The PDK used here is ASAP7 with modified .lib files: the timing, capacitance and power values were changed, while the .lef, .gds and wire RC files are unchanged. All results below are for the modified .lib, and differ from what the original PDK gives.

<file path="config.mk">
export PLATFORM = asap7
export DESIGN_NAME = master_alu_core
export DESIGN_NICKNAME = d
export VERILOG_FILES = /design/src/rtl/master_alu_core.sv
export SDC_FILE = /design/constraint.sdc
export NUM_CORES = 2
export LEC_CHECK = 0
export BC_NLDM_LIB_FILES = /design/modified/asap7sc7p5t_AO_RVT_FF_nldm_211120.lib /design/modified/asap7sc7p5t_INVBUF_RVT_FF_nldm_220122.lib /design/modified/asap7sc7p5t_OA_RVT_FF_nldm_211120.lib /design/modified/asap7sc7p5t_SIMPLE_RVT_FF_nldm_211120.lib /design/modified/asap7sc7p5t_SEQ_RVT_FF_nldm_220123.lib
export BUFFER_PORTS_ARGS = -buffer_cell BUFx4_ASAP7_75t_R
export CAP_MARGIN = 20
export CORE_ASPECT_RATIO = 0.5
export CORE_UTILIZATION = 40
export CORNER = BC
export CTS_BUF_LIST = BUFx4_ASAP7_75t_R
export DETAILED_ROUTE_END_ITERATION = 10
export GPL_TIMING_DRIVEN = 0
export PLACE_DENSITY = 0.55
export SYNTH_ARGS = -nofsm -noshare
export SYNTH_HDL_FRONTEND = slang
export SYNTH_SLANG_ARGS = --single-unit
</file>
<file path="constraint.sdc">
# times in ps, capacitances in fF
create_clock -name Clk -period 1048 [get_ports Clk]
set_input_delay 157.2 -clock Clk [delete_from_list [all_inputs] [get_ports Clk]]
set_output_delay 157.2 -clock Clk [all_outputs]
set_load 2 [all_outputs]
</file>
<file path="src/rtl/master_alu_core.sv">
// Single-cycle conditional ALU: evaluates the condition code against the incoming flags,
// computes the selected operation and registers Result, New_Flag and Executed.
module master_alu_core #(
    parameter int DATA_W = 32
) (
    input  logic                     Clk,
    input  logic                     Reset,
    input  logic signed [DATA_W-1:0] Reg1,
    input  logic signed [DATA_W-1:0] Reg2,
    input  logic        [4:0]        IV,
    input  logic        [3:0]        OpCode,
    input  logic        [3:0]        Cond,
    input  logic                     S,
    input  logic        [3:0]        Flag,
    output logic signed [DATA_W-1:0] Result,
    output logic        [3:0]        New_Flag,
    output logic                     Executed
);

    typedef enum logic [3:0] {
        OP_ADD = 4'd0, OP_SUB = 4'd1, OP_MUL = 4'd2,  OP_ORR = 4'd3,
        OP_AND = 4'd4, OP_EOR = 4'd5, OP_MOV = 4'd6,  OP_LSR = 4'd7,
        OP_LSL = 4'd8, OP_ROR = 4'd9, OP_LDR = 4'd10, OP_STR = 4'd11,
        OP_CMP = 4'd12
    } op_e;

    logic [DATA_W-1:0] result_q, result_d;
    logic [3:0]        flags_q, flags_d;
    logic              executed_q, executed_d;

    logic              flg_n, flg_z, flg_c, flg_v;
    logic              cond_pass;
    logic [DATA_W:0]   add_full;
    logic [DATA_W-1:0] sub_diff;
    logic              add_v, sub_v, sub_c;
    logic [DATA_W:0]   lsl_full;
    logic [DATA_W:0]   lsr_full;
    logic [2*DATA_W-1:0] ror_full;
    logic [DATA_W-1:0] op_val;
    logic [1:0]        op_cv;
    logic              wr_res, wr_flg;

    assign {flg_n, flg_z, flg_c, flg_v} = Flag;

    always_comb begin
        cond_pass = 1'b0;
        case (Cond)
            4'd0:  cond_pass = flg_z;
            4'd1:  cond_pass = !flg_z;
            4'd2:  cond_pass = flg_c;
            4'd3:  cond_pass = !flg_c;
            4'd4:  cond_pass = flg_n;
            4'd5:  cond_pass = !flg_n;
            4'd6:  cond_pass = flg_v;
            4'd7:  cond_pass = !flg_v;
            4'd8:  cond_pass = flg_c && !flg_z;
            4'd9:  cond_pass = !flg_c || flg_z;
            4'd10: cond_pass = (flg_n == flg_v);
            4'd11: cond_pass = (flg_n != flg_v);
            4'd12: cond_pass = !flg_z && (flg_n == flg_v);
            4'd13: cond_pass = flg_z || (flg_n != flg_v);
            4'd14: cond_pass = 1'b1;
            default: cond_pass = 1'b0;
        endcase
    end

    // Shifts use a widened operand so the last bit shifted out lands in a fixed position.
    assign add_full = {1'b0, Reg1} + {1'b0, Reg2};
    assign sub_diff = Reg1 - Reg2;
    assign sub_c    = ($unsigned(Reg1) >= $unsigned(Reg2));
    assign add_v    = (Reg1[DATA_W-1] == Reg2[DATA_W-1]) && (add_full[DATA_W-1] != Reg1[DATA_W-1]);
    assign sub_v    = (Reg1[DATA_W-1] != Reg2[DATA_W-1]) && (sub_diff[DATA_W-1] != Reg1[DATA_W-1]);
    assign lsl_full = {1'b0, Reg1} << IV;
    assign lsr_full = {Reg1, 1'b0} >> IV;
    assign ror_full = {Reg1, Reg1} >> IV;

    // NOTE: every always_comb output gets a default first so no path can infer a latch.
    always_comb begin
        op_val     = '0;
        op_cv      = {flg_c, flg_v};
        wr_res     = 1'b0;
        wr_flg     = 1'b0;
        result_d   = result_q;
        flags_d    = Flag;
        executed_d = 1'b0;

        case (OpCode)
            OP_ADD: begin op_val = add_full[DATA_W-1:0]; op_cv = {add_full[DATA_W], add_v}; wr_res = 1'b1; wr_flg = S; end
            OP_SUB: begin op_val = sub_diff; op_cv = {sub_c, sub_v}; wr_res = 1'b1; wr_flg = S; end
            OP_MUL: begin op_val = Reg1 * Reg2;  wr_res = 1'b1; wr_flg = S; end
            OP_ORR: begin op_val = Reg1 | Reg2;  wr_res = 1'b1; wr_flg = S; end
            OP_AND: begin op_val = Reg1 & Reg2;  wr_res = 1'b1; wr_flg = S; end
            OP_EOR: begin op_val = Reg1 ^ Reg2;  wr_res = 1'b1; wr_flg = S; end
            OP_MOV: begin op_val = Reg2;         wr_res = 1'b1; wr_flg = S; end
            OP_LSR: begin
                op_val = lsr_full[DATA_W:1];
                op_cv  = {(IV == 5'd0) ? flg_c : lsr_full[0], flg_v};
                wr_res = 1'b1; wr_flg = S;
            end
            OP_LSL: begin
                op_val = lsl_full[DATA_W-1:0];
                op_cv  = {(IV == 5'd0) ? flg_c : lsl_full[DATA_W], flg_v};
                wr_res = 1'b1; wr_flg = S;
            end
            OP_ROR: begin
                op_val = ror_full[DATA_W-1:0];
                op_cv  = {(IV == 5'd0) ? flg_c : ror_full[DATA_W-1], flg_v};
                wr_res = 1'b1; wr_flg = S;
            end
            OP_LDR, OP_STR: begin op_val = Reg1 + {{(DATA_W-5){1'b0}}, IV}; wr_res = 1'b1; end
            OP_CMP: begin op_val = sub_diff; op_cv = {sub_c, sub_v}; wr_flg = 1'b1; end
            default: ;
        endcase

        if (cond_pass && (OpCode <= OP_CMP)) begin
            executed_d = 1'b1;
            if (wr_res) result_d = op_val;
            if (wr_flg) flags_d  = {op_val[DATA_W-1], ~|op_val, op_cv};
        end
    end

    // NOTE: sequential state uses non-blocking assignments so all registers update together.
    always_ff @(posedge Clk or posedge Reset) begin
        if (Reset) begin
            result_q   <= '0;
            flags_q    <= '0;
            executed_q <= 1'b0;
        end else begin
            result_q   <= result_d;
            flags_q    <= flags_d;
            executed_q <= executed_d;
        end
    end

    assign Result   = result_q;
    assign New_Flag = flags_q;
    assign Executed = executed_q;

endmodule

</file>
<file path="asap7_excerpts/config.mk">
# Some lines of asap7/config.mk
# The design's config.mk overrides what is set with ?=.
export DONT_USE_CELLS          = *x1p*_ASAP7* *xp*_ASAP7*
export DONT_USE_CELLS          += SDF* ICG*
export IO_PLACER_H             ?= M4
export IO_PLACER_V             ?= M5
export MIN_ROUTING_LAYER       ?= M2
export MIN_CLK_ROUTING_LAYER   ?= M4
export MAX_ROUTING_LAYER       ?= M7
</file>
<file path="asap7_excerpts/tech.lef">
# Some lines of asap7/lef/asap7_tech_1x_201209.lef
LAYER M2
  TYPE ROUTING ;
  DIRECTION HORIZONTAL ;
  WIDTH 0.018 ;
  PITCH 0.045 0.036 ;
END M2
LAYER M3
  TYPE ROUTING ;
  DIRECTION VERTICAL ;
  PITCH 0.036 ;
  WIDTH 0.018 ;
END M3
LAYER M4
  TYPE ROUTING ;
  DIRECTION HORIZONTAL ;
  PITCH 0.048 ;
  WIDTH 0.024 ;
END M4
LAYER M5
  TYPE ROUTING ;
  DIRECTION VERTICAL ;
  PITCH 0.048 ;
  WIDTH 0.024 ;
END M5
LAYER M6
  TYPE ROUTING ;
  DIRECTION HORIZONTAL ;
  PITCH 0.064 ;
  WIDTH 0.032 ;
END M6
LAYER M7
  TYPE ROUTING ;
  DIRECTION VERTICAL ;
  PITCH 0.064 ;
  WIDTH 0.032 ;
  TYPE ROUTING ;
  DIRECTION VERTICAL ;
END M7
# Some lines of asap7/lef/asap7sc7p5t_28_R_1x_220121a.lef
SITE asap7sc7p5t
  CLASS CORE ;
  SIZE 0.054 BY 0.270 ;
END asap7sc7p5t
</file>
<file path="asap7_excerpts/setRC.tcl">
# Some lines of asap7/setRC.tcl
# Resistance in kohm and capacitance in fF, per um of wire. Final timing uses extracted values instead.
set_layer_rc -layer M2 -resistance 4.62311E-02 -capacitance 1.84542E-01
set_layer_rc -layer M3 -resistance 3.63251E-02 -capacitance 1.53955E-01
set_layer_rc -layer M4 -resistance 2.03083E-02 -capacitance 1.89434E-01
set_layer_rc -layer M5 -resistance 1.93005E-02 -capacitance 1.71593E-01
set_layer_rc -layer M6 -resistance 1.18619E-02 -capacitance 1.76146E-01
set_layer_rc -layer M7 -resistance 1.25311E-02 -capacitance 1.47030E-01
set_wire_rc -signal -resistance 3.23151E-02 -capacitance 1.73323E-01
set_wire_rc -clock -resistance 5.13971E-02 -capacitance 1.44549E-01
</file>
<file path="asap7_excerpts/modified/cells.lib">
/* modified .lib: these are not the original PDK's values */
/* Excerpt of the modified library that the flow read. Cells: for some kinds of gate, the type with
   the most instances after synthesis. Some cells of the worst setup path after synthesis are
   included. Some of that path's arcs have their delay table, with only the index points near the
   path's slews and loads. Where several tables fit an arc's edges, the slowest sets its delay;
   tables that set no delay on this path are left out. The other tables are samples, cut to their
   first index points. All files have the units and conditions of the first. Other cells, attributes
   and tables are omitted. */
/* /design/modified/asap7sc7p5t_AO_RVT_FF_nldm_211120.lib (modified) */
library (asap7sc7p5t_AO_RVT_FF_nldm_211120) {
  delay_model : table_lookup;
  capacitive_load_unit (1,ff);
  leakage_power_unit : "1pW";
  time_unit : "1ps";
  voltage_unit : "1V";
  nom_voltage : 0.77;
  lu_table_template (delay_template_7x7_x1) {
    variable_1 : input_net_transition;
    variable_2 : total_output_net_capacitance;
  }
  cell (AO21x1_ASAP7_75t_R) {
    area : 0.08748;
    leakage_power () {
      value : 83.6554;
    }
    pin (Y) {
      direction : output;
      function : "(A1 * A2) + (B)";
    }
    pin (A1) {
      direction : input;
      capacitance : 0.533207;
    }
    pin (A2) {
      direction : input;
      capacitance : 0.545389;
    }
    pin (B) {
      direction : input;
      capacitance : 0.545638;
    }
  }
  cell (AO32x1_ASAP7_75t_R) {
    area : 0.11664;
    pin (Y) {
      direction : output;
      function : "(A1 * A2 * A3) + (B1 * B2)";
      timing () {
        related_pin : "A3";
        timing_sense : positive_unate;
        timing_type : combinational;
        when : "(A1 * A2 * !B1 * !B2)";
        cell_rise (delay_template_7x7_x1) {
          index_1 ("10, 20, 40");
          index_2 ("0.72, 1.44, 2.88");
          values ( \
            "14.0915, 16.0897, 19.5401", \
            "15.0683, 17.0641, 20.5218", \
            "16.5951, 18.5979, 22.039" \
          );
        }
      }
    }
    pin (A1) {
      direction : input;
      capacitance : 0.478102;
    }
    pin (A2) {
      direction : input;
      capacitance : 0.403974;
    }
    pin (A3) {
      direction : input;
      capacitance : 0.445005;
    }
    pin (B1) {
      direction : input;
      capacitance : 0.417882;
    }
    pin (B2) {
      direction : input;
      capacitance : 0.381057;
    }
  }
}
/* /design/modified/asap7sc7p5t_INVBUF_RVT_FF_nldm_220122.lib (modified) */
library (asap7sc7p5t_INVBUF_RVT_FF_nldm_211120) {
  lu_table_template (delay_template_7x7_x1) {
    variable_1 : input_net_transition;
    variable_2 : total_output_net_capacitance;
  }
  cell (BUFx2_ASAP7_75t_R) {
    area : 0.0729;
    leakage_power () {
      value : 97.416;
    }
    pin (Y) {
      direction : output;
      function : "A";
      timing () {
        related_pin : "A";
        timing_sense : positive_unate;
        timing_type : combinational;
        cell_rise (delay_template_7x7_x1) {
          index_1 ("5, 10, 20, 40");
          index_2 ("2.88, 5.76");
          values ( \
            "16.3575, 20.7867", \
            "18.0165, 22.4483", \
            "20.9522, 25.3729", \
            "25.0387, 29.474" \
          );
        }
      }
    }
    pin (A) {
      direction : input;
      capacitance : 0.398159;
    }
  }
  cell (INVx1_ASAP7_75t_R) {
    area : 0.04374;
    leakage_power () {
      value : 45.3365;
    }
    pin (Y) {
      direction : output;
      function : "!A";
      timing () {
        related_pin : "A";
        timing_sense : negative_unate;
        timing_type : combinational;
        cell_rise (delay_template_7x7_x1) {
          index_1 ("10, 20");
          index_2 ("1.44, 2.88");
          values ( \
            "7.45655, 10.7", \
            "9.82141, 13.6632" \
          );
        }
      }
    }
    pin (A) {
      direction : input;
      capacitance : 0.55381;
    }
  }
}
/* /design/modified/asap7sc7p5t_OA_RVT_FF_nldm_211120.lib (modified) */
library (asap7sc7p5t_OA_RVT_FF_nldm_211120) {
  lu_table_template (delay_template_7x7_x1) {
    variable_1 : input_net_transition;
    variable_2 : total_output_net_capacitance;
  }
  cell (OA211x2_ASAP7_75t_R) {
    area : 0.11664;
    leakage_power () {
      value : 96.6856;
    }
    pin (Y) {
      direction : output;
      function : "(A1 * B * C) + (A2 * B * C)";
      timing () {
        related_pin : "C";
        timing_sense : positive_unate;
        timing_type : combinational;
        when : "(A1 * !A2 * B)";
        cell_rise (delay_template_7x7_x1) {
          index_1 ("5, 10");
          index_2 ("1.44, 2.88, 5.76");
          values ( \
            "24.422, 27.9085, 33.6902", \
            "25.3679, 28.8538, 34.6353" \
          );
        }
      }
    }
    pin (A1) {
      direction : input;
      capacitance : 0.459991;
    }
    pin (A2) {
      direction : input;
      capacitance : 0.484856;
    }
    pin (B) {
      direction : input;
      capacitance : 0.371464;
    }
    pin (C) {
      direction : input;
      capacitance : 0.380172;
    }
  }
}
/* /design/modified/asap7sc7p5t_SIMPLE_RVT_FF_nldm_211120.lib (modified) */
library (asap7sc7p5t_SIMPLE_RVT_FF_nldm_250407) {
  lu_table_template (delay_template_7x7) {
    variable_1 : input_net_transition;
    variable_2 : total_output_net_capacitance;
  }
  power_lut_template (power_template_7x7) {
    variable_1 : input_transition_time;
    variable_2 : total_output_net_capacitance;
  }
  cell (AND2x2_ASAP7_75t_R) {
    area : 0.08748;
    cell_leakage_power : 134.343;
    leakage_power () {
      value : 134.343;
    }
    pin (Y) {
      direction : output;
      function : "(A * B)";
      internal_power () {
        related_pin : "B";
        rise_power (power_template_7x7) {
          index_1 ("5, 10, 20");
          index_2 ("1.44, 2.88, 5.76");
          values ( \
            "0.820013, 0.847396, 0.873753", \
            "0.807614, 0.831549, 0.860573", \
            "0.792009, 0.806814, 0.837902" \
          );
        }
      }
    }
    pin (A) {
      direction : input;
      capacitance : 0.469387;
    }
    pin (B) {
      direction : input;
      capacitance : 0.478919;
    }
  }
  cell (AND3x1_ASAP7_75t_R) {
    area : 0.08748;
    pin (Y) {
      direction : output;
      function : "(A * B * C)";
      timing () {
        related_pin : "B";
        timing_sense : positive_unate;
        timing_type : combinational;
        cell_rise (delay_template_7x7) {
          index_1 ("10, 20");
          index_2 ("0.72, 1.44");
          values ( \
            "21.4395, 24.5819", \
            "23.691, 26.8507" \
          );
        }
      }
    }
    pin (A) {
      direction : input;
      capacitance : 0.542257;
    }
    pin (B) {
      direction : input;
      capacitance : 0.508331;
    }
    pin (C) {
      direction : input;
      capacitance : 0.535696;
    }
  }
  cell (FAx1_ASAP7_75t_R) {
    area : 0.20412;
    cell_leakage_power : 149.793;
    leakage_power () {
      value : 149.793;
    }
    pin (CON) {
      direction : output;
      function : "(!A * !B) + (!A * !CI) + (!B * !CI)";
      timing () {
        related_pin : "B";
        timing_sense : negative_unate;
        timing_type : combinational;
        when : "(!A * CI)";
        cell_rise (delay_template_7x7) {
          index_1 ("5, 10, 20, 40");
          index_2 ("0.72, 1.44");
          values ( \
            "12.2802, 15.4309", \
            "13.3781, 16.57", \
            "15.7972, 18.9885", \
            "20.0868, 23.8579" \
          );
        }
      }
      internal_power () {
        related_pin : "CI";
        rise_power (power_template_7x7) {
          index_1 ("5, 10, 20");
          index_2 ("0.72, 1.44, 2.88");
          values ( \
            "0.930263, 0.93667, 0.941389", \
            "0.916573, 0.92662, 0.935298", \
            "0.895033, 0.909686, 0.923901" \
          );
        }
      }
    }
    pin (SN) {
      direction : output;
      function : "(A * B * !CI) + (A * !B * CI) + (!A * B * CI) + (!A * !B * !CI)";
    }
    pin (A) {
      direction : input;
      capacitance : 1.85938;
    }
    pin (B) {
      direction : input;
      capacitance : 2.0402;
    }
    pin (CI) {
      direction : input;
      capacitance : 1.50267;
    }
  }
  cell (NAND2x1_ASAP7_75t_R) {
    area : 0.08748;
    cell_leakage_power : 67.181;
    leakage_power () {
      value : 67.181;
    }
    pin (Y) {
      direction : output;
      function : "(!A) + (!B)";
      timing () {
        related_pin : "A";
        timing_sense : negative_unate;
        timing_type : combinational;
        cell_rise (delay_template_7x7) {
          index_1 ("5, 10, 20");
          index_2 ("0.72, 1.44");
          values ( \
            "7.83249, 9.85477", \
            "9.48792, 11.5223", \
            "12.4172, 14.8378" \
          );
        }
      }
    }
    pin (A) {
      direction : input;
      capacitance : 0.787655;
    }
    pin (B) {
      direction : input;
      capacitance : 0.788801;
    }
  }
  cell (NOR2x1_ASAP7_75t_R) {
    area : 0.08748;
    cell_leakage_power : 64.2221;
    leakage_power () {
      value : 64.2221;
    }
    pin (Y) {
      direction : output;
      function : "(!A * !B)";
      timing () {
        related_pin : "A";
        timing_sense : negative_unate;
        timing_type : combinational;
        cell_rise (delay_template_7x7) {
          index_1 ("5, 10, 20");
          index_2 ("0.72, 1.44, 2.88");
          values ( \
            "6.86443, 8.7756, 12.5136", \
            "8.09743, 10.0696, 13.8263", \
            "9.68593, 12.0373, 16.2116" \
          );
        }
      }
    }
    pin (A) {
      direction : input;
      capacitance : 0.71903;
    }
    pin (B) {
      direction : input;
      capacitance : 0.728765;
    }
  }
  cell (OR3x1_ASAP7_75t_R) {
    area : 0.08748;
    cell_leakage_power : 72.8067;
    leakage_power () {
      value : 72.8067;
    }
    pin (Y) {
      direction : output;
      function : "(A) + (B) + (C)";
      timing () {
        related_pin : "A";
        timing_sense : positive_unate;
        timing_type : combinational;
        cell_rise (delay_template_7x7) {
          index_1 ("5, 10");
          index_2 ("0.72, 1.44");
          values ( \
            "10.4848, 12.6694", \
            "11.9618, 14.1492" \
          );
        }
      }
    }
    pin (A) {
      direction : input;
      capacitance : 0.457587;
    }
    pin (B) {
      direction : input;
      capacitance : 0.429231;
    }
    pin (C) {
      direction : input;
      capacitance : 0.452388;
    }
  }
  cell (TIEHIx1_ASAP7_75t_R) {
    area : 0.04374;
    cell_leakage_power : 1.00322;
    leakage_power () {
      value : 1.00322;
    }
    pin (H) {
      direction : output;
      function : "1";
    }
  }
  cell (XNOR2x2_ASAP7_75t_R) {
    area : 0.16038;
    cell_leakage_power : 148.19;
    leakage_power () {
      value : 148.19;
    }
    pin (Y) {
      direction : output;
      function : "(A * B) + (!A * !B)";
      timing () {
        related_pin : "B";
        timing_sense : negative_unate;
        timing_type : combinational;
        when : "!A";
        cell_fall (delay_template_7x7) {
          index_1 ("5, 10");
          index_2 ("1.44, 2.88");
          values ( \
            "29.7176, 32.8572", \
            "31.1697, 34.3031" \
          );
        }
      }
      internal_power () {
        related_pin : "B";
        rise_power (power_template_7x7) {
          index_1 ("5, 10");
          index_2 ("1.44, 2.88, 5.76");
          values ( \
            "1.6272, 1.65288, 1.67467", \
            "1.61166, 1.6358, 1.65892" \
          );
        }
      }
    }
    pin (A) {
      direction : input;
      capacitance : 1.10388;
    }
    pin (B) {
      direction : input;
      capacitance : 1.03463;
    }
  }
}
/* /design/modified/asap7sc7p5t_SEQ_RVT_FF_nldm_220123.lib (modified) */
library (asap7sc7p5t_SEQ_RVT_FF_nldm_220123) {
  lu_table_template (delay_template_7x7) {
    variable_1 : input_net_transition;
    variable_2 : total_output_net_capacitance;
  }
  cell (DFFASRHQNx1_ASAP7_75t_R) {
    area : 0.37908;
    leakage_power () {
      value : 333.674;
    }
    pin (QN) {
      direction : output;
      function : "IQN";
      timing () {
        related_pin : "CLK";
        timing_sense : non_unate;
        timing_type : rising_edge;
        cell_rise (delay_template_7x7) {
          index_1 ("5, 10, 20");
          index_2 ("0.72, 1.44, 2.88");
          values ( \
            "34.7273, 38.0473, 43.5271", \
            "36.1515, 39.4809, 44.9634", \
            "38.6968, 42.0266, 47.5086" \
          );
        }
      }
    }
    pin (CLK) {
      direction : input;
      capacitance : 0.513215;
    }
    pin (D) {
      direction : input;
      capacitance : 0.635898;
    }
    pin (RESETN) {
      direction : input;
      capacitance : 0.818967;
    }
    pin (SETN) {
      direction : input;
      capacitance : 1.18775;
    }
    ff (IQN,IQNN) {
      clear : "!SETN";
      clocked_on : "CLK";
      next_state : "!D";
      preset : "!RESETN";
    }
  }
}
</file>
(results with the modified .lib)
# After elaboration in Yosys (flattened, before gate mapping)
# Cells that the tools add are included.
totals:
  register_bits: 37
  inputBits: 84
  out_inout_bits: 37
op_classes:
  n_addsub: 3
  multipliers: 1
  n_lt_le_gt_ge: 2
  eq_ne: 32
  shifts: 3
  muxes: 11
  n_bitwise: 3
  reduce_logical: 21
ops:
  columns: ["operator", "count"]
  rows:
  - ["one-hot mux 32 bit (11 select lines)", 1]
  - [">> shifter 64 x 5 -> 32 bit", 1]
  - ["== test 4 bit (second input constant)", 12]
  - ["adder 32 x 32 -> 33 bit", 1]
  - ["left shift 32 x 5 -> 33 bit", 1]
  - [">> shifter 33 x 5 -> 33 bit", 1]
  - ["adder 32 x 5 -> 32 bit", 1]
  - ["AND 32 bit", 1]
  - ["== test 4 x 3 -> 1 bit (second input constant)", 8]
  - [">= comparator 32 bit", 1]
  - ["multiplier 32 x 32 -> 32 bit", 1]
  - ["OR 32 bit", 1]
  - ["OR reduction 32 bit", 1]
  - ["subtractor 32 bit", 1]
  - ["bitwise XOR 32 bit", 1]
  - ["== test 4 x 2 -> 1 bit (second input constant)", 4]
  - ["one-hot mux 1 bit (15 select lines)", 1]
  - ["OR reduction 12 bit", 1]
  - ["one-hot mux 2 bit (5 select lines)", 1]
  - ["OR reduction 10 bit", 1]
  - ["== test 4 x 1 -> 1 bit (second input constant)", 2]
  - ["logical NOT 4 bit", 2]
  - ["2-to-1 mux 4 bit", 2]
  - ["logical AND 1 bit", 5]
  - ["10 further kinds", 24]

# Logic depth before layout (Yosys ltp)
depth:
  ltp_word: 7
  depth_mapped: 36
  mapped_depth_nobuf: 31

# Worst setup path after synthesis
# No wires, ideal clock.
synth_path:
  kind: "in2reg"
  from: "input Reg1[1]"
  to: "register flags_q[2], in the netlist New_Flag[2]"
  setup_ps: 13.6
  t_arrival_ps: 900.0
  required_ps: 1034.4
  path_slack_ps: 134.4
  path_stages: 31
  n_path_buf: 5
  path_cell_list: "BUFx6f > BUFx2 > BUFx2 > BUFx2 > AND2x2 > XNOR2x2 > XNOR2x2 > FAx1 > INVx1 > FAx1 > AND2x2 > OA211x2 > AO221x1 > XOR2x2 > XNOR2x2 > NOR2x1 > FAx1 > INVx1 > FAx1 > XNOR2x2 > XNOR2x2 > OA222x2 > OA21x2 > OA211x2 > AND5x1 > AND5x1 > AND4x1 > AND3x1 > AND5x1 > AO32x1 > BUFx6f"
synth_between:
  elab_chain_len: 6
  elab_cells_between_ends: 15
  classes_between: "add/sub: 3; mul: 1; shift: 3; mux: 3; bitwise: 3; reduce/logical: 2"
synth_lines:
  columns: ["element", "line", "source"]
  rows:
  - ["from (decl)", "8", "input logic signed [DATA_W-1:0] Reg1,"]
  - ["multiplier 32 x 32 -> 32 bit, or another cell as far along", "90", "OP_MUL: begin op_val = Reg1 * Reg2; wr_res = 1'b1; wr_flg = S; end"]
  - ["one-hot mux 32 bit (11 select lines) (*)", "87", "case (OpCode)"]
  - ["OR reduction 32 bit (*)", "118", "if (wr_flg) flags_d = {op_val[DATA_W-1], ~|op_val, op_cv};"]
  - ["logical NOT 1 bit (*)", "118", null]
  - ["2-to-1 mux 4 bit (*)", "118", null]
  - ["2-to-1 mux 4 bit (*)", "115", "if (cond_pass && (OpCode <= OP_CMP)) begin"]
  - ["named net flags_d[2]", "28", "logic [3:0] flags_q, flags_d;"]
  - ["to (signal assigned)", "130", "flags_q <= flags_d;"]
  - ["to (decl)", "28", null]
# The timed path passes the listed nets; every way through them passes the cells marked *.
# A chain may end at the register's enable or synchronous reset.

# Worst setup path after layout
layout_path:
  from: "input Reg1[0]"
  to: "register flags_q[2], in the netlist New_Flag[2]"
# Same word-level chain as after synthesis.

# Cells and area after synthesis, for the excerpt's cell types
synth_cells_by_type:
  columns: ["cell", "count", "area_um2"]
  rows:
  - ["INVx1", 812, 35.517]
  - ["AND2x2", 584, 51.088]
  - ["FAx1", 399, 81.444]
  - ["BUFx2", 316, 23.036]
  - ["XNOR2x2", 241, 38.652]
  - ["NAND2x1", 230, 20.120]
  - ["OA211x2", 211, 24.611]
  - ["AO21x1", 201, 17.583]
  - ["AND3x1", 108, 9.448]
  - ["OR3x1", 108, 9.448]
  - ["NOR2x1", 99, 8.661]
  - ["DFFASRHQNx1", 37, 14.026]
  - ["AO32x1", 37, 4.316]
  - ["TIEHIx1", 1, 0.044]
  - ["types not in the excerpt (35)", 814, 101.273]
  - ["all cells", 4198, 439.266]

# Worst setup path after synthesis, arc by arc
# No wires, ideal clock.
synth_path_start:
  kind: "in2reg"
  port_arrival_ps: 157.2
synth_path_arcs:
  columns: ["cell", "pins", "edges", "in_slew_ps", "load_cap_fF", "cell_delay_ps"]
  rows:
  - ["BUFx6f", "A -> Y", "rise -> rise", 0.0, 6.81, 12.8]
  - ["BUFx2", "A -> Y", "rise -> rise", 10.9, 5.43, 22.2]
  - ["BUFx2", "A -> Y", "rise -> rise", 20.6, 4.87, 24.1]
  - ["BUFx2", "A -> Y", "rise -> rise", 19.1, 5.07, 24.0]
  - ["AND2x2", "B -> Y", "rise -> rise", 19.6, 2.01, 23.7]
  - ["XNOR2x2", "B -> Y", "rise -> rise", 12.5, 1.03, 26.3]
  - ["XNOR2x2", "B -> Y", "rise -> fall", 9.4, 2.04, 32.3]
  - ["FAx1", "B -> CON", "fall -> rise", 12.2, 0.55, 13.2]
  - ["FAx1", "CON -> SN", "rise -> fall", 21.4, 0.55, 8.6]
  - ["INVx1", "A -> Y", "fall -> rise", 16.9, 1.86, 10.1]
  - ["FAx1", "A -> SN", "rise -> fall", 13.0, 3.08, 48.0]
  - ["AND2x2", "B -> Y", "fall -> fall", 40.3, 0.48, 26.7]
  - ["(+8 left out)", null, null, null, null, null]
  - ["XNOR2x2", "A -> Y", "rise -> fall", 34.0, 0.94, 35.8]
  - ["XNOR2x2", "B -> Y", "fall -> rise", 10.0, 0.52, 24.5]
  - ["OA222x2", "B1 -> Y", "rise -> rise", 8.2, 0.54, 28.6]
  - ["OA21x2", "B -> Y", "rise -> rise", 10.2, 0.38, 18.5]
  - ["OA211x2", "C -> Y", "rise -> rise", 7.1, 1.22, 24.3]
  - ["AND5x1", "C -> Y", "rise -> rise", 11.6, 0.47, 34.5]
  - ["AND5x1", "E -> Y", "rise -> rise", 13.2, 0.51, 36.0]
  - ["AND4x1", "B -> Y", "rise -> rise", 13.5, 0.51, 25.5]
  - ["AND3x1", "B -> Y", "rise -> rise", 11.1, 0.43, 20.4]
  - ["AND5x1", "D -> Y", "rise -> rise", 9.2, 0.44, 34.9]
  - ["AO32x1", "A3 -> Y", "rise -> rise", 13.0, 0.92, 14.9]
  - ["BUFx6f", "A -> Y", "rise -> rise", 8.9, 0.64, 12.0]
synth_path_end:
  t_arrival_ps: 900.0
  required_ps: 1034.4
  path_slack_ps: 134.4

(results with the modified .lib)
==> qor.yml <==
placement:
  place_hpwl_mm: 14.3
  gp_congestion: 0.730
  port_buffers: 79
clock_tree:
  cts_root_buffer: "BUFx4"
  cts-htree-levels: 2
  cts_hold_buf: 0
  clk_latency_ps: 44
  cts_buffers: 5
  path_clk_slew_ps: 19
  cts.sinks: 37
  clock_path_buffers: 2
  tritoncts: "built"
yosys:
  synth.area.top_cells: "FAx1 (19%), AND2x2 (12%), XNOR2x2 (8.8%)"
  syn_avg_cell_area_um2: 0.105
  syn-cell-area_um2: 439
  yosysSeqAreaShare_pct: 3.19
  synth_top_cell_by_area: "FAx1"
  syn-instance-count: 4198
  synth_flop_cell: "DFFASRHQNx1"
  synth_fa_ha_area_share_pct: 21.0
  synth-compound-area-share_pct: 22.2
  synthSimpleGateAreaFrac_pct: 26.9
  synth-seq-cells: 37
  yosys_warnings: 1
  async_flop_share_pct: 100
  synth_top_area_share_pct: 18.5
  synth_cell_type_count: 49
  synth_xor_area_share_pct: 12.8
  synth_comb_area_leader: "simple AND/OR/NAND/NOR gates"
finish:
  nets: 4808
  fillers: 6000
  post-route-util_pct: 42.0
  syn_to_final_growth_pct: 3.95
  drive_gt1_share_pct: 45.8
  diodes: 0
  multi_input_area_um2: 364
  seq_area_um2: 14.0
route:
  ant_nets: 0
  drcViolationCount: 0
  wl_per_cell_um: 3.77
  dr.pass1.iters: 5
  drt_iter0_drc: 1113
  vias: 39800
  routed_wl_mm: 17.1
  viasPerCell: 8.76
timing:
  setup_viol: 0
  fin_skew_ps: 0
  slew-limit-headroom_pct: 65.7
  tightestPinTransition_ps: 110
  hold_violations: 0
  final_max_slew_viol_count: 0
  finalCritPeriodShare_pct: 97.5
  min_period_ps: 1022
  rsz0062_at_grt: "false"
  fmax_mhz: 979
global_routing:
  grt_pass1_wl_mm: 23.5
  grt_overflow: 0
  grtUsageTotal_pct: 16.1
  grt_max_degree: 20
  grt_pass1_vias: 34600
critical_path:
  required_ps: 1081
  crit_path_start_kind: "input port"
  crit_type: "input port to flip-flop"
  path_buf_inv: 9
  cpMaxStageDelayCell: "FAx1"
  cpLargestDelayFamily: "simple AND/OR/NAND/NOR gates"
  critPathCaptureType: "flip-flop"
  critPathMaxFanout: 10
  cp_data_arrival_time_ps: 1055
  cpPeakStageDelay_ps: 51
floorplanning:
  core_area_um2: 1090
  rows: 86
  io_pins: 121
  die_h_um: 25.4
  initial_utilization_pct: 40.4
  dieArea_um2: 1240
  die_w_um: 48.9
job:
  drv_cap: 0
hold_path:
  hold_path_class: "flip-flop to flip-flop"
status:
  status: "complete, no violations"
[worst paths after layout]
path                       slack, ps                    from                      to  cells after the start
max in group asynchronous        844                   Reset  Result[18]$_DFFE_PP0P_                      3
setup reg to reg                 958  Result[30]$_DFFE_PP0P_  Result[30]$_DFFE_PP0P_                      2
min in group asynchronous        143                   Reset   Result[2]$_DFFE_PP0P_                      2
hold reg to reg                   35   Result[3]$_DFFE_PP0P_   Result[3]$_DFFE_PP0P_                      1
setup / recovery                  26                 Reg1[0]   New_Flag[2]$_DFF_PP0_                     32
hold / removal                    35   Result[3]$_DFFE_PP0P_   Result[3]$_DFFE_PP0P_                      1
[state kept, by name (all words and copies together), names as in the netlist]
register / cells
New_Flag: 4
Result: 32
Executed: 1
[cell families (layout without fill, tap and decap cells)]
| kind of cell | after synthesis | after routing |
|---|---|---|
| compound gates | 859 | 859 |
| xor+xnor | 349 | 349 |
| other cells | 1 | 37 |
| simple gates | 1318 | 1318 |
| fa+ha+maj | 482 | 482 |
| flops | 37 | 37 |
| buf+inv | 1152 | 1244 |
[stage by stage]
step                      setup TNS [ps]  hold WS [ps]  instances  worst slack, ps  instance area [um^2]
final                                  0          35.2       4542             26.2                   457
after global routing                   0          36.6       4542             9.80                   457
after CTS                              0          35.5       4538             10.7                   456
after detailed placement           -32.6          35.4       4530            -32.6                   456
after global placement             -29.8          34.8       4529            -29.8                   455
after floorplan                        0          33.0       4234              134                   441
[cell usage after synthesis, drive strengths merged, types with 39 or more instances]
| master | instances |
|---|---|
| INV | 813 |
| AND2 | 587 |
| FA | 399 |
| BUF | 339 |
| XNOR2 | 244 |
| NAND2 | 230 |
| OA211 | 211 |
| AO21 | 201 |
| OA21 | 186 |
| AND3 | 108 |
| OR3 | 108 |
| XOR2 | 105 |
| NOR2 | 99 |
| OR2 | 89 |
| MAJ | 83 |
| AOI21 | 44 |
| OAI21 | 39 |
[layer usage]
| metal | global-route usage, % | wire (um) | vias to the layer above |
|---|---|---|---|
| M5 | 2.86 | 566 | 10 |
| M2 | 37.1 | 5900 | 22700 |
| M6 | 0 | 6 | 4 |
| M3 | 31.1 | 7730 | 3978 |
| M7 | 0.0811 | 14 | - |
| M4 | 7.33 | 2890 | 426 |
| M1 | - | - | 12700 |
[timing repair]
item | CTS | global route
setup endpoints to repair | 0 | 1
endpoints found under the hold margin | 0 | 0
gates resized for setup | 0 | 2
setup buffers | 0 | 4
[cell usage in the layout, fill, tap and decap left out, drive strengths merged, types with 9 or more instances in the layout]
master / n
OA21: 186
OR4: 27
AOI22: 11
XOR2: 105
FA: 399
OA22: 9
AND5: 15
AND2: 587
NOR2: 99
AND4: 37
AOI211: 15
INV: 816
AOI21: 44
XNOR2: 244
OA222: 15
DFFASRHQN: 37
OA211: 211
AO22: 31
BUF: 428
OR2: 89
NAND3: 10
OR3: 108
MAJ: 83
AO21: 201
AND3: 108
AO32: 37
OAI21: 39
AO221: 22
TIEHI: 37
NAND2: 230
OA33: 12
[layout make-up]
cell class                      instances  share of cell area [%]
Inverter                              813                    7.79
Sequential cell                        37                    3.07
Tie cell                               37                   0.354
Clock inverter                          3                  0.0415
Multi-Input combinational cell       3008                    79.7
Clock buffer                            5                   0.112
Timing Repair Buffer                   84                    1.91
Tap cell                              216                    1.38
Buffer                                339                    5.62
Power is left out: the tool's default activity adds up to more than one toggle a clock period on the data nets, which glitch-free logic cannot reach.
